===== src/rtl/serial_defs_pkg.sv =====
// serial_defs: constants shared by the lane scheduler, paralelo_serial and serial_paralelo
package serial_defs;
    localparam logic [7:0] IDLE_SYM  = 8'hBC;
    localparam int         NUM_LANES = 4;
    typedef enum logic {ST_TRAIN = 1'b0, ST_ACTIVE = 1'b1} state_t;
endpackage


===== src/rtl/rr_priority_picker.sv =====
// rr_priority_picker: picks the first request at or after ptr, wrapping modulo N
module rr_priority_picker #(
    parameter int N = 4,
    parameter int W = $clog2(N)
) (
    input  logic [N-1:0] req,
    input  logic [W-1:0] ptr,
    output logic [N-1:0] grant,
    output logic [W-1:0] idx,
    output logic         any_grant
);
    logic [W-1:0] c;
    // Scan offsets from the far end so the nearest request to ptr is written last
    always_comb begin
        idx = '0;
        c = '0;
        any_grant = |req;
        for (int i = N - 1; i >= 0; i--) begin
            c = ptr + W'(i);
            if (req[c]) idx = c;
        end
        grant = any_grant ? (N'(1) << idx) : '0;
    end
endmodule


===== src/rtl/serializer_lane_scheduler.sv =====
// serializer_lane_scheduler: trains the serial link with idle symbols, then round-robins
// source bytes onto the single paralelo_serial lane
module serializer_lane_scheduler
    import serial_defs::*;
#(
    parameter int         NUM_LANES     = serial_defs::NUM_LANES,
    parameter int         TRAIN_SYMBOLS = 4,
    parameter logic [7:0] IDLE_SYM      = serial_defs::IDLE_SYM,
    parameter int         W             = $clog2(NUM_LANES)
) (
    input  logic                   clk_4f,
    input  logic                   reset_L,
    input  logic [NUM_LANES-1:0]   valid_in,
    input  logic [8*NUM_LANES-1:0] data_in,
    input  logic                   pause,
    output logic [NUM_LANES-1:0]   ready_out,
    output logic [7:0]             data_out,
    output logic                   valid_out,
    output logic [W-1:0]           lane_id,
    output logic                   train_done
);
    localparam int CW = $clog2(TRAIN_SYMBOLS + 1);

    state_t         state, next_state;
    logic [CW-1:0]  cnt;
    logic [W-1:0]   ptr, idx;
    logic [NUM_LANES-1:0] req, grant;
    logic           any_grant;

    assign req = (state == ST_ACTIVE && !pause) ? valid_in : '0;

    rr_priority_picker #(.N(NUM_LANES), .W(W)) u_pick (
        .req       (req),
        .ptr       (ptr),
        .grant     (grant),
        .idx       (idx),
        .any_grant (any_grant)
    );

    always_ff @(posedge clk_4f) begin
        if (!reset_L) state <= ST_TRAIN;
        else          state <= next_state;
    end

    always_comb begin
        next_state = (state == ST_TRAIN && cnt == CW'(TRAIN_SYMBOLS - 1)) ? ST_ACTIVE : state;
    end

    always_comb begin
        ready_out = grant;
    end

    // any_grant is only possible in ACTIVE, so TRAIN keeps the reset values on the outputs
    always_ff @(posedge clk_4f) begin
        if (!reset_L) begin
            cnt        <= '0;
            ptr        <= '0;
            data_out   <= IDLE_SYM;
            valid_out  <= 1'b0;
            lane_id    <= '0;
            train_done <= 1'b0;
        end else begin
            if (state == ST_TRAIN) cnt <= cnt + CW'(1);
            train_done <= next_state == ST_ACTIVE;
            data_out   <= any_grant ? data_in[8*idx +: 8] : IDLE_SYM;
            valid_out  <= any_grant;
            if (any_grant) begin
                lane_id <= idx;
                ptr     <= idx + W'(1);
            end
        end
    end
endmodule


===== config.mk =====
export PLATFORM = ihp-sg13g2
export DESIGN_NAME = serializer_lane_scheduler
export DESIGN_NICKNAME = d
export VERILOG_FILES = /design/src/rtl/serial_defs_pkg.sv /design/src/rtl/rr_priority_picker.sv /design/src/rtl/serializer_lane_scheduler.sv
export SDC_FILE = /design/constraint.sdc
export NUM_CORES = 1
export LEC_CHECK = 0
export ABC_AREA = 1
export BUFFER_PORTS_ARGS = -buffer_cell sg13g2_buf_1
export CORE_MARGIN = 20
export CORE_UTILIZATION = 50
export DETAILED_ROUTE_END_ITERATION = 8
export HOLD_SLACK_MARGIN = 0.05
export MAX_ROUTING_LAYER = Metal4
export PLACE_DENSITY = 0.78
export SYNTH_ARGS = -nofsm -noshare
export SYNTH_HDL_FRONTEND = slang
export SYNTH_HIERARCHICAL = 1
export SYNTH_SLANG_ARGS = --single-unit

===== constraint.sdc =====
create_clock -name clk_4f -period 1.9 [get_ports clk_4f]
set_input_delay 0 -clock clk_4f [delete_from_list [all_inputs] [get_ports clk_4f]]
set_output_delay 0 -clock clk_4f [all_outputs]
set_load 0.1 [all_outputs]

==> results.md, run 1 <==
- The flow ran to the end, and the final reports show no timing, DRC or antenna violations.
- The initial antenna violation count is 0.
- CTS built an H-tree with a depth of 2.
- The sum of negative setup slack is 0 ns.
- The area of the die is roughly 12,000 um^2.
- The worst clock skew on the final layout is roughly 0.0055 ns.
- The count of final hold-check violations is 0.
- The number of synthesis warnings is 4.
- In the layout the commonest cells are 59 x sg13g2_buf_1, 56 x sg13g2_nand2_1, 22 x sg13g2_inv_1.
- Dividing the final minimum period by the clock period gives 0.900.
- Of the post-synthesis cell area, the part taken by muxes is 0.
- Power spread over the standard cell area amounts to roughly 270 nW/um^2.
- The worst slew margin relative to its limit is 0.826.
- After detailed placement, the total cell area comes to 2790 um^2.
- The number of global-route vias before repair came to 1,272.
- After detailed routing, the number of remaining DRC violations is 0.
- The count of cell types in the netlist is 21.
- The routability-driven placement congestion ratio is 0.709.
- The largest family of logic cells by synthesized area is simple AND/OR/NAND/NOR gates.
- The max-capacitance violation count is 0.
- Summed over all nets, the half-perimeter wirelength after detailed placement is 4180 um.
- The number of buffers inserted during clock tree synthesis is 5.
- The endpoint arrival time on the critical path is between 1.5 and 2 ns.
- The clock sink count is 17.
- The initial utilization of the core area, before any placement, comes to 0.542.
- The detailed-routing iteration count for the pre-antenna-repair pass is 4.
- The sum of buffers and inverters on the critical path is 4.
- The utilization after layout is 0.648.
- The number of buffers added on ports is 54.
- The worst path in the final design needs a cycle of 1.71 ns, including I/O delays and setup.
- The worst setup path is launched from a flip-flop.
- Setup violations remaining at the end of the flow were counted as 0.
- Walking the worst path, the cells encountered are inv_2 > nor3_1 > inv_1 > nand2_1 > nand2_1 > nor2_2 > nor2_2 > nand2_2 > nand2_2 > nand2_2 > nand2_2 > buf_1 > nor2b_2 > buf_2.
- The first global-routing pass estimated between 7000 and 8000 um of wire.
- The clock network latency to the later pin of the worst-skew pair is between 0.15 and 0.2 ns.
- The final net count is between 300 and 400.
- Of the total synthesized cell area, the portion taken by XOR and XNOR cells is 0.00603.
- The final number of max-transition violations is 0.
- The number of antenna diodes in the final layout is 0.
- Along the worst path, the maximum fanout reaches 8.
- The worst hold path startpoint is data_in[22].
- In this run the mean area of a mapped cell was 13.0 um^2.
- The routed via count divided by cell count is 4.75.
- The cell area that synthesis handed to floorplanning was about 2400 um^2.
- VDD sags by at most ~0.0030 V.
- For this run, the slowest stage of the critical path takes ~0.22 ns.
- With fillers left out, the area of the finished cells amounts to around 2900 um^2.
- From bottom edge to top edge, the die measures around 110 um.
- The area growth from synthesis to layout is 19.7%.
- The cell count after synthesis came out at 185.
- The routed wire length is slightly below 5000 um.
- The post-synthesis compound-gate area fraction is 0.0588.
- At the pin with the least slew margin, the transition time is between 0.4 and 0.5 ns.
- Tap insertion was completed with 0 tapcells.
- After floorplanning, the core was divided into 17 placement rows.
- Of the total synthesized cell area, the portion taken by AND, OR, NAND and NOR gates is 0.441.
- The cell depth of the worst hold path is 5.
- The most common cell after layout, fill and taps aside is sg13g2_buf_1.
- The required time at the worst-slack endpoint is between 1.5 and 2 ns.
- The buffer levels on the longest clock path is 2.
- Fill cells in the final layout number 250.
- The largest net degree at the start of global routing is 9.
- The CTS tree is done.
- The critical path's top delay family is simple AND/OR/NAND/NOR gates.
- The number of flip-flops and latches in the synthesized netlist is 17.
- The core region is 4440 um^2.
- The count of routing violations after the opening detailed-route iteration is 49.
- The overall die width is around 110 um.
- The endpoint class of the critical path is an output port.
- The path class of the tightest hold or removal check is in2reg.
- The overall fraction of global-route tracks in use is 0.0808.
- The leakage component of the power is 0.108 uW.
- The share of the Yosys chip area taken by registers is 0.346.
- 55 I/O pins were placed.
- Setup repair after global routing left no endpoint under its margin.
- The number of cells traversed by the worst register-to-register path is 15.
- The worst setup path is of the reg2out kind.
- The cell with the largest stage delay on the worst path is sg13g2_dfrbpq_1.
- The hold-critical path endpoint is data_out[6]$_SDFF_PN0_.
- The total number of vias is 1,267.
- Across all register-to-register paths, the minimum setup slack is approximately 0.25 ns.
- The worst register-to-register path ends at data_out[1]$_SDFF_PN0_.
- Dividing the detail-routed wire length by the instance count gives roughly 18 um.
- The fraction of final layout cells sized beyond drive strength 1 is 0.169.
- Derived from the worst setup path, the maximum achievable clock frequency is 585 MHz.
- The clock transition time at the flip-flop clock pins of the worst setup and hold paths is about 0.050 ns.
- The most numerous cell on the critical path is sg13g2_nand2_2.
- The final antenna-violating net count is 0.
- The total grt overflow is 0.
- The max-fanout violation count is 0.
- The worst register-to-register path begins at train_done$_SDFFE_PN0P_.
- The tree is rooted in a sg13g2_buf_2.
cell families (layout without fill, tap and decap cells):
group | Yosys count | after routing
simple gates | 122 | 122
compound gates | 15 | 15
other cells | 1 | 17
xor+xnor | 1 | 1
flops | 17 | 17
buf+inv | 29 | 95
registers in the layout (all words and copies together), names as in the netlist:
name        cells
cnt             3
ptr             2
valid_out       1
train_done      1
lane_id         2
data_out        8
metrics by stage:
stage | total power, uW | setup WS (ns) | std cells | hold WS (ns)
after CTS | 792 | 0.117 | 267 | 0.0625
after floorplan | 631 | 0.0186 | 201 | 0.0871
after global placement | 654 | 0.321 | 258 | 0.227
final | 786 | 0.191 | 267 | 0.0680
after detailed placement | 655 | 0.203 | 258 | 0.226
after global routing | 824 | 0.00412 | 267 | 0.0656
cells in the mapped netlist:
cell | count | area share
sg13g2_nor2b_1 | 4 | 0.015
sg13g2_o21ai_1 | 3 | 0.011
sg13g2_a21oi_2 | 1 | 0.0060
sg13g2_a21oi_1 | 11 | 0.041
sg13g2_buf_16 | 3 | 0.057
sg13g2_buf_8 | 2 | 0.020
sg13g2_dfrbpq_1 | 17 | 0.35
sg13g2_inv_8 | 2 | 0.015
sg13g2_nand2b_1 | 3 | 0.011
sg13g2_nand2_2 | 18 | 0.081
sg13g2_inv_2 | 2 | 0.0060
sg13g2_nor2_1 | 5 | 0.015
sg13g2_nor2_2 | 6 | 0.027
sg13g2_nand2_1 | 56 | 0.17
sg13g2_inv_1 | 19 | 0.043
sg13g2_inv_4 | 1 | 0.0045
sg13g2_xnor2_1 | 1 | 0.0060
sg13g2_tiehi | 1 | 0.0030
sg13g2_nand3_1 | 19 | 0.072
sg13g2_nor3_1 | 5 | 0.019
sg13g2_nor2b_2 | 6 | 0.032
worst max path at each step:
| stage | slack [ns] | from | cells past startpoint | end |
|---|---|---|---|---|
| 2_1_floorplan | 0.02 | train_done$_SDFFE_PN0P_ | 12 | ready_out[1] |
| 3_3_place_gp | 0.32 | train_done$_SDFFE_PN0P_ | 15 | data_out[1]$_SDFF_PN0_ |
| 3_5_place_dp | 0.20 | train_done$_SDFFE_PN0P_ | 16 | data_out[1]$_SDFF_PN0_ |
| 4_1_cts | 0.12 | train_done$_SDFFE_PN0P_ | 14 | ready_out[0] |
| 5_1_grt | 0.004 | train_done$_SDFFE_PN0P_ | 14 | ready_out[0] |
| 6_report | 0.19 | train_done$_SDFFE_PN0P_ | 14 | ready_out[0] |
cell type report:
cell class / count / area [um^2] / share of cell area
clock buffer: 5 / 45.4 / 0.0158
inverter: 24 / 165 / 0.0573
multi-input combinational: 138 / 1220 / 0.425
sequential: 17 / 833 / 0.289
clock inverter: 3 / 16.3 / 0.00567
tie: 17 / 123 / 0.0428
timing repair buffer: 63 / 472 / 0.164
routing by layer:
metal,vias up,track usage,wire length [um]
Metal5,-,-,0
Metal4,0,0,47
Metal1,726,-,-
Metal2,524,0.157,2780
Metal3,17,0.0842,1990
report_power, final:
| part | total [uW] | switching, uW | internal [uW] |
|---|---|---|---|
| sequential | 494 | 7.72 | 486 |
| combinational | 156 | 103 | 53.1 |
| clock | 136 | 79.0 | 56.9 |
worst register-to-register path, delay by kind of cell, from the launching register on:
kind            cells  stage delay (ns)
compound gates      1             0.09
buf+inv             3             0.37
flops               1             0.22
simple gates       11             0.84
timing repair:
item,in CTS,in global routing
resized for setup,0,1
endpoints found under the setup margin,0,9
setup buffers,0,0
hold buffers,1,0
endpoints found under the hold margin,3,0
No activity file was read; power rests on OpenSTA's default activity.
==> inputs of run 2 (changes only) <==
Settings changed: CORE_UTILIZATION 50 to 51, PLACE_DENSITY 0.78 to 0.79.
==> results.md, run 2 (synthesis results as in run 1) <==
- The leakage component of the power is 0.102 uW.
- In this run the worst hold path is classified as in2reg.
- In the layout the commonest cells are 59 x sg13g2_buf_1, 56 x sg13g2_nand2_1, 22 x sg13g2_inv_1.
- The initial antenna violation count is 0.
- The required time at the worst-slack endpoint is approximately 1.9 ns.
- The count of routing violations after the opening detailed-route iteration is 47.
- The initial utilization of the core area, before any placement, comes to 0.549.
- The worst clock skew on the final layout is approximately 0.0079 ns.
- The fraction of final layout cells sized beyond drive strength 1 is 0.175.
- Max-cap violations in this run came to 0.
- For this run, global-route usage on Metal3 was measured as 0.0923.
- The maximum level of the CTS H-tree is 2.
- The area of the die is ~12,000 um^2.
- The flip-flop count of the largest register, all copies and words added is 8.
- The number of instances in the placed design is approximately 260.
- The worst voltage drop across the vdd grid is 0.00207 V.
- Of the total power, registers draw 0.625.
- After global routing the overflow that remains totals 0.
- After detailed routing, the average wire length per cell comes to approximately 17 um.
- The overall fraction of global-route tracks in use is 0.0805.
- The first global-routing pass estimated approximately 7700 um of wire.
- Counting cells, the worst reg-to-reg path comes to 14.
- The worst setup path is captured at an output port.
- Overall power consumption after layout is estimated at 790 uW.
- The most heavily used metal layer in global routing is Metal2.
- The most numerous cell on the critical path is sg13g2_nand2_2.
- In this run the worst path has a maximum fanout of 8.
- The setup slack on the worst flop-to-flop path is ~0.26 ns.
- The count of final hold-check violations was 0.
- Of the total power, the share spent switching nets is 0.243.
- The transition time of the tightest slew-check pin is ~0.43 ns.
- The largest net degree at the start of global routing is 9.
- The max-fanout violation count was 0.
- In this run the power spent charging and discharging nets is roughly 190 uW.
- The first detailed-routing pass took 4 iterations.
- Adding up every negative setup slack in the final design gives 0 ns.
- The share of total power dissipated in the clock network is 0.175.
- For this run, the top clock speed supported by timing is 585 MHz.
- Cell internal power was estimated by the tool at 598 uW.
- Buffers inserted during clock tree synthesis total 5.
- The largest single stage delay on the critical path is ~0.22 ns.
- Of the available clock period, the critical path in the final layout requires 0.899.
- Grouping stages by cell kind, the critical path spends the most delay in simple AND/OR/NAND/NOR gates.
- The capture point of the worst reg-to-reg path is ptr[1]$_SDFFE_PN0P_.
- The clock transition time at the flip-flop clock pins of the worst setup and hold paths is 0.06 ns.
- The minimum period implied by the final worst setup slack is about 1.7 ns.
- For the worst setup path, the data arrival time is between 1.5 and 2 ns.
- The critical path contains buffers and inverters numbering 4 combined.
- The Metal4 usage in global routing is 0.
- The final-report setup violation count is 0.
- The run finished with clean final reports.
- The final antenna diode count is 0.
- The cell row count is 17.
- The clock drives 17 sinks.
- The clock reaches the later pin of the worst-skew pair after approximately 0.19 ns.
- TritonCTS built the clock tree.
- The power density relative to cell area is between 200 and 300 nW/um^2.
- The die is ~110 um wide.
- The routed via count divided by cell count is between 4 and 5.
- The worst hold path was traced through 5 stages.
- In the final layout, the registers with the most flip-flops are data_out x8, cnt x3.
- Headroom to the max-slew limit came out at 0.828.
- The die height is roughly 110 um.
- Of the total power, combinational logic draws 0.201.
- Summed over all layers, the routed wires come to around 4700 um.
- The final antenna-violating net count is 0.
- The number of fillers in the final layout is between 200 and 300.
- Setup repair after global routing left no endpoint under its margin.
- The worst hold path terminates at data_out[6]$_SDFF_PN0_.
- The kind of critical path is reg2out.
- In this run the count of I/O pins placed on the die edge is 55.
- The cell with the largest stage delay on the worst path is sg13g2_dfrbpq_1.
- The final number of max-transition violations was 0.
- During placement, the flow inserted port buffers numbering 54.
- The detailed-placement wirelength estimate is between 4000 and 5000 um.
- The total number of vias is between 1,000 and 1,500.
- The final net count is slightly above 300.
- The total area inside the core boundary comes to 4380 um^2.
- The register with the most flip-flops is data_out.
- The Metal2 track demand over resource is 0.145.
- In the routed design, unresolved DRC markers number 0.
- The routability-driven placement congestion ratio is around 0.75.
- Walking the worst path, the cells encountered are inv_2 > nor3_1 > inv_1 > nand2_1 > nand2_1 > nor2_2 > nor2_2 > nand2_2 > nand2_2 > nand2_2 > nand2_2 > buf_1 > nor2b_2 > buf_2.
- No sink is reached through more buffers than the 2 on the longest clock path.
- The worst hold path startpoint is data_in[30].
- The worst setup path is launched from a flip-flop.
- The clock root buffer master is sg13g2_buf_2.
- For this floorplan the total number of well-tap instances is 0.
- The count of cells in the finished layout, fillers not included, comes to between 200 and 300.
- The beginning of the worst register-to-register path is train_done$_SDFFE_PN0P_.
- The number of global-route vias before repair was ~1,300.
- The most common cell after layout, fill and taps aside is sg13g2_buf_1.
- The layout-stage area growth over the synthesis result is 21.0%.
==> run 2: cell count changes in the layout (fill, tap and decap cells not counted), sizes merged <==
cell	delta
buf	+1
dlygate4sd3	+1
==> run 2: how the worst max path moves through the flow <==
stage | startpoint | to | slack [ns] | depth (start not counted)
3_5_place_dp | train_done$_SDFFE_PN0P_ | ptr[1]$_SDFFE_PN0P_ | 0.24 | 14
2_1_floorplan | train_done$_SDFFE_PN0P_ | ready_out[1] | 0.02 | 12
4_1_cts | train_done$_SDFFE_PN0P_ | ready_out[0] | 0.14 | 14
3_3_place_gp | train_done$_SDFFE_PN0P_ | data_out[0]$_SDFF_PN0_ | 0.33 | 15
5_1_grt | train_done$_SDFFE_PN0P_ | ready_out[0] | 0.02 | 14
6_report | train_done$_SDFFE_PN0P_ | ready_out[0] | 0.19 | 14
==> run 2: layer usage <==
layer	share of wire	vias up	wire [um]
Metal3	0.44	14	2070
Metal2	0.55	524	2560
Metal4	0.012	0	57
Metal1	-	732	-
Metal5	0	-	0
==> run 2: power by group through the flow <==
| stage | clock, uW | combinational (uW) | sequential, uW |
|---|---|---|---|
| 2_1_floorplan | 0 | 111 | 520 |
| 3_3_place_gp | 0 | 155 | 501 |
| 3_5_place_dp | 0 | 155 | 501 |
| 4_1_cts | 142 | 157 | 494 |
| 5_1_grt | 158 | 174 | 494 |
| 6_report | 138 | 159 | 494 |
==> run 2: timing repair <==
item,4_1_cts,5_1_grt
endpoints found under the setup margin,0,3
gates resized for setup,0,2
hold endpoints to repair,3,1
setup buffers,0,0
hold buffers,1,1
==> run 2: area by class of cell <==
type | count | area, um^2 | share of cell area
multi-input cells | 138 | 1230 | 0.423
flip-flops and latches | 17 | 833 | 0.286
repair buffers | 65 | 497 | 0.171
inverters | 24 | 165 | 0.0567
tie cells | 17 | 123 | 0.0424
clock buffers | 5 | 45.4 | 0.0156
clock inverters | 3 | 16.3 | 0.00561
==> run 2: tightest hold or removal path: stages <==
cell and delay (ns):
sg13g2_buf_1 0.05, sg13g2_inv_1 0.03, sg13g2_nand2_1 0.04, sg13g2_nand3_1 0.04
sg13g2_a21oi_1 0.05
==> run 2: stage by stage <==
stage	utilization	worst slack (ns)	instance area, um^2	hold WS [ns]
after global routing	0.665	0.0165	2910	0.0578
after detailed placement	0.640	0.239	2800	0.231
after global placement	0.640	0.327	2800	0.223
after floorplan	-	0.0186	2520	0.0871
after CTS	0.658	0.139	2880	0.0604
final	0.665	0.191	2910	0.0675
==> inputs of run 3 (changes only) <==
Settings changed: ABC_AREA 1 to default, CORE_UTILIZATION 51 to 48.
==> results.md, run 3 <==
- The run finished with clean final reports.
- The final-report setup violation count is 0.
- The worst-case IR drop observed on VDD is 0.00200 V.
- The largest net degree at the start of global routing is 9.
- After detailed placement, the total cell area comes to ~2400 um^2.
- The part of the cycle the worst path needs is 0.868.
- Once layout is complete, the utilization of the core stands at 0.695.
- The clock network latency to the later pin of the worst-skew pair is 0.18 ns.
- The number of synthesis warnings is 4.
- The top cell types in the final layout, fill and taps aside, are 59 x sg13g2_buf_1, 17 x sg13g2_tiehi, 16 x sg13g2_dfrbpq_1.
- The detailed-placement wirelength estimate is roughly 3600 um.
- Once detail routing completed, the nets flagged for antenna violations numbered 0.
- Synthesis produced a netlist whose cell count is slightly below 100.
- The first detailed-routing pass ran for 4 iterations.
- For the pin with the worst max-slew slack, the measured transition is around 0.44 ns.
- The max-fanout violation count was 0.
- Across every metal layer, demand over resource in global routing totals 0.0799.
- The register with the most flip-flops is data_out.
- The total grt overflow is 0.
- After clock tree synthesis, the clock-pin slew on the worst setup and hold paths is 0.05 ns.
- The worst setup path is launched from a flip-flop.
- The routed via count divided by cell count is about 5.2.
- Setup repair after global routing left no endpoint under its margin.
- The number of flip-flops and latches in the synthesized netlist is 17.
- Buffers placed on the I/O ports in this run total 54.
- The endpoint class of the critical path is a flip-flop.
- The count of routing violations after the opening detailed-route iteration is 47.
- The die height is approximately 100 um.
- The area fraction of the dominant cell type after synthesis is 0.445.
- In the final layout, the share of cells above drive strength 1 is 0.0778.
- The floorplan step defined a die boundary enclosing roughly 10,000 um^2.
- After synthesis, the cell types taking the most area are sg13g2_dfrbpq_1 45%, sg13g2_mux4_1 16%, sg13g2_a21oi_1 4.8%.
- Data on the critical path arrives at its endpoint at 1.72 ns.
- The cell sitting at the root of the clock tree is a sg13g2_buf_2.
- The sum of negative setup slack is 0 ns.
- In this run the worst hold path is classified as in2reg.
- For this run, the leading register cell type out of synthesis is sg13g2_dfrbpq_1.
- The overall die width is between 100 and 150 um.
- Between clock sinks in the finished design, the worst skew comes to ~0.0028 ns.
- By count the netlist is led by 17 x sg13g2_dfrbpq_1, 10 x sg13g2_a21oi_1, 8 x sg13g2_mux4_1.
- The share of the Yosys chip area taken by registers is 0.445.
- The mapped netlist covers ~1900 um^2.
- For this design, the sink count on the clock tree is 17.
- At the end of routability-driven placement, the weighted congestion stood at roughly 0.64.
- The required time at the worst-slack endpoint is about 2.0 ns.
- The library cell used most frequently in the layout, excluding fill and tap cells, is sg13g2_buf_1.
- The number of global-route vias before repair was 945.
- During I/O placement, the number of pins put on the boundary was 55.
- The maximum clock frequency is between 600 and 700 MHz.
- The final number of max-transition violations was 0.
- The standard cell core area is between 3000 and 4000 um^2.
- The layout-stage area growth over the synthesis result is 30.5%.
- The register with the most flip-flops in the layout has 8 of them.
- The most common cell in the netlist is sg13g2_dfrbpq_1.
- The total power of the final layout is 784 uW.
- The final antenna diode count is 0.
- The largest fanout on the critical path is 7.
- The number of tap cells added at floorplan is 0.
- The minimum period implied by the final worst setup slack is ~1.6 ns.
- The critical path is of the reg2reg type.
- The post-synthesis cell type with the largest combined area is sg13g2_dfrbpq_1.
- Max-cap violations in this run came to 0.
- After detailed routing, the average wire length per cell comes to ~23 um.
- The DRC violation count after routing is 0.
- The net count of the finished layout is approximately 220.
- In this run, post-CTS repair resized a total of 0 instances.
- In this run the deepest clock path goes through 2 buffers.
- The global-route wire length before repair is 6450 um.
- With fillers left out, the area of the finished cells amounts to 2440 um^2.
- The cell row count is 15.
- The H-tree generated during clock tree synthesis spans 2 levels.
- TritonCTS built the clock tree.
- The largest registers in the layout are data_out x8, cnt x3.
- The total number of vias is between 900 and 1,000.
- The filler cells instantiated in the layout total roughly 190.
- The per-instance average area after synthesis is between 15 and 20 um^2.
- The count of cell types in the netlist is 27.
- The initial antenna violation count is 0.
- The worst pin sits at a relative slew slack of 0.825.
- The number of buffers inserted during clock tree synthesis is 5.
- For this configuration, the core starts out at a cell density of 0.533.
- For this design the ratio of total power to cell area is 321 nW/um^2.
- For this design the static power due to leakage is ~0.076 uW.
- The routed wire length is roughly 4200 um.
- The count of final hold-check violations is 0.
## run 3: power by group
group / switching, uW / internal [uW]
Clock: 76.7 / 56.9
Combinational: 81.0 / 64.6
Sequential: 10.6 / 494
Total: 168 / 615
## run 3: critical path, cell delays in order, from the launching register on
cell and delay [ns]:
sg13g2_dfrbpq_2 0.21, sg13g2_nor2b_1 0.17, sg13g2_and2_1 0.20, sg13g2_o21ai_1 0.10, sg13g2_a221oi_1 0.18, sg13g2_buf_1 0.28
sg13g2_mux4_1 0.29, sg13g2_or2_1 0.10
## run 3: logic make-up after synthesis
group                     count (synthesis)  share of synthesized area
AOI/OAI and AO/OA                        23                      0.129
xor gates and xnor gates                  3                     0.0233
buffers and inverters                    10                     0.0592
DFF                                      17                      0.445
muxes                                     8                      0.163
other                                     1                    0.00388
and+or+nand+nor                          36                      0.177
## run 3: final cells by class
type | count | area [um^2] | area share
Clock buffer | 5 | 45.4 | 0.0186
Clock inverter | 3 | 16.3 | 0.00669
Inverter | 7 | 47.2 | 0.0193
Multi-Input combinational cell | 70 | 920 | 0.377
Sequential cell | 17 | 835 | 0.342
Tie cell | 17 | 123 | 0.0506
Timing Repair Buffer | 61 | 454 | 0.186
## run 3: layer usage
metal	wire [um]	GRT usage
Metal3	1390	0.0735
Metal5	0	-
Metal2	2760	0.168
Metal4	56	0
## run 3: metrics by stage
step / std cells / setup slack (ns) / hold WS [ns]
5_1_grt: 180 / 0.154 / 0.119
2_1_floorplan: 114 / 0.173 / 0.0865
3_5_place_dp: 171 / 0.262 / 0.224
3_3_place_gp: 171 / 0.322 / 0.217
6_report: 180 / 0.251 / 0.130
4_1_cts: 180 / 0.242 / 0.121
## run 3: worst paths after layout
path | start | endpoint | slack [ns] | cells after the start
worst min register to register | lane_id[0]$_SDFFE_PN0P_ | lane_id[0]$_SDFFE_PN0P_ | 0.31 | 2
worst max register to register | train_done$_SDFFE_PN0P_ | data_out[4]$_SDFF_PN1_ | 0.25 | 7
worst min-delay path | data_in[15] | data_out[7]$_SDFF_PN1_ | 0.13 | 3
worst max-delay path | train_done$_SDFFE_PN0P_ | data_out[4]$_SDFF_PN1_ | 0.25 | 7
## run 3: repair_timing
item	CTS	global route
endpoints found under the hold margin	3	0
setup buffers	0	0
hold buffers	1	0
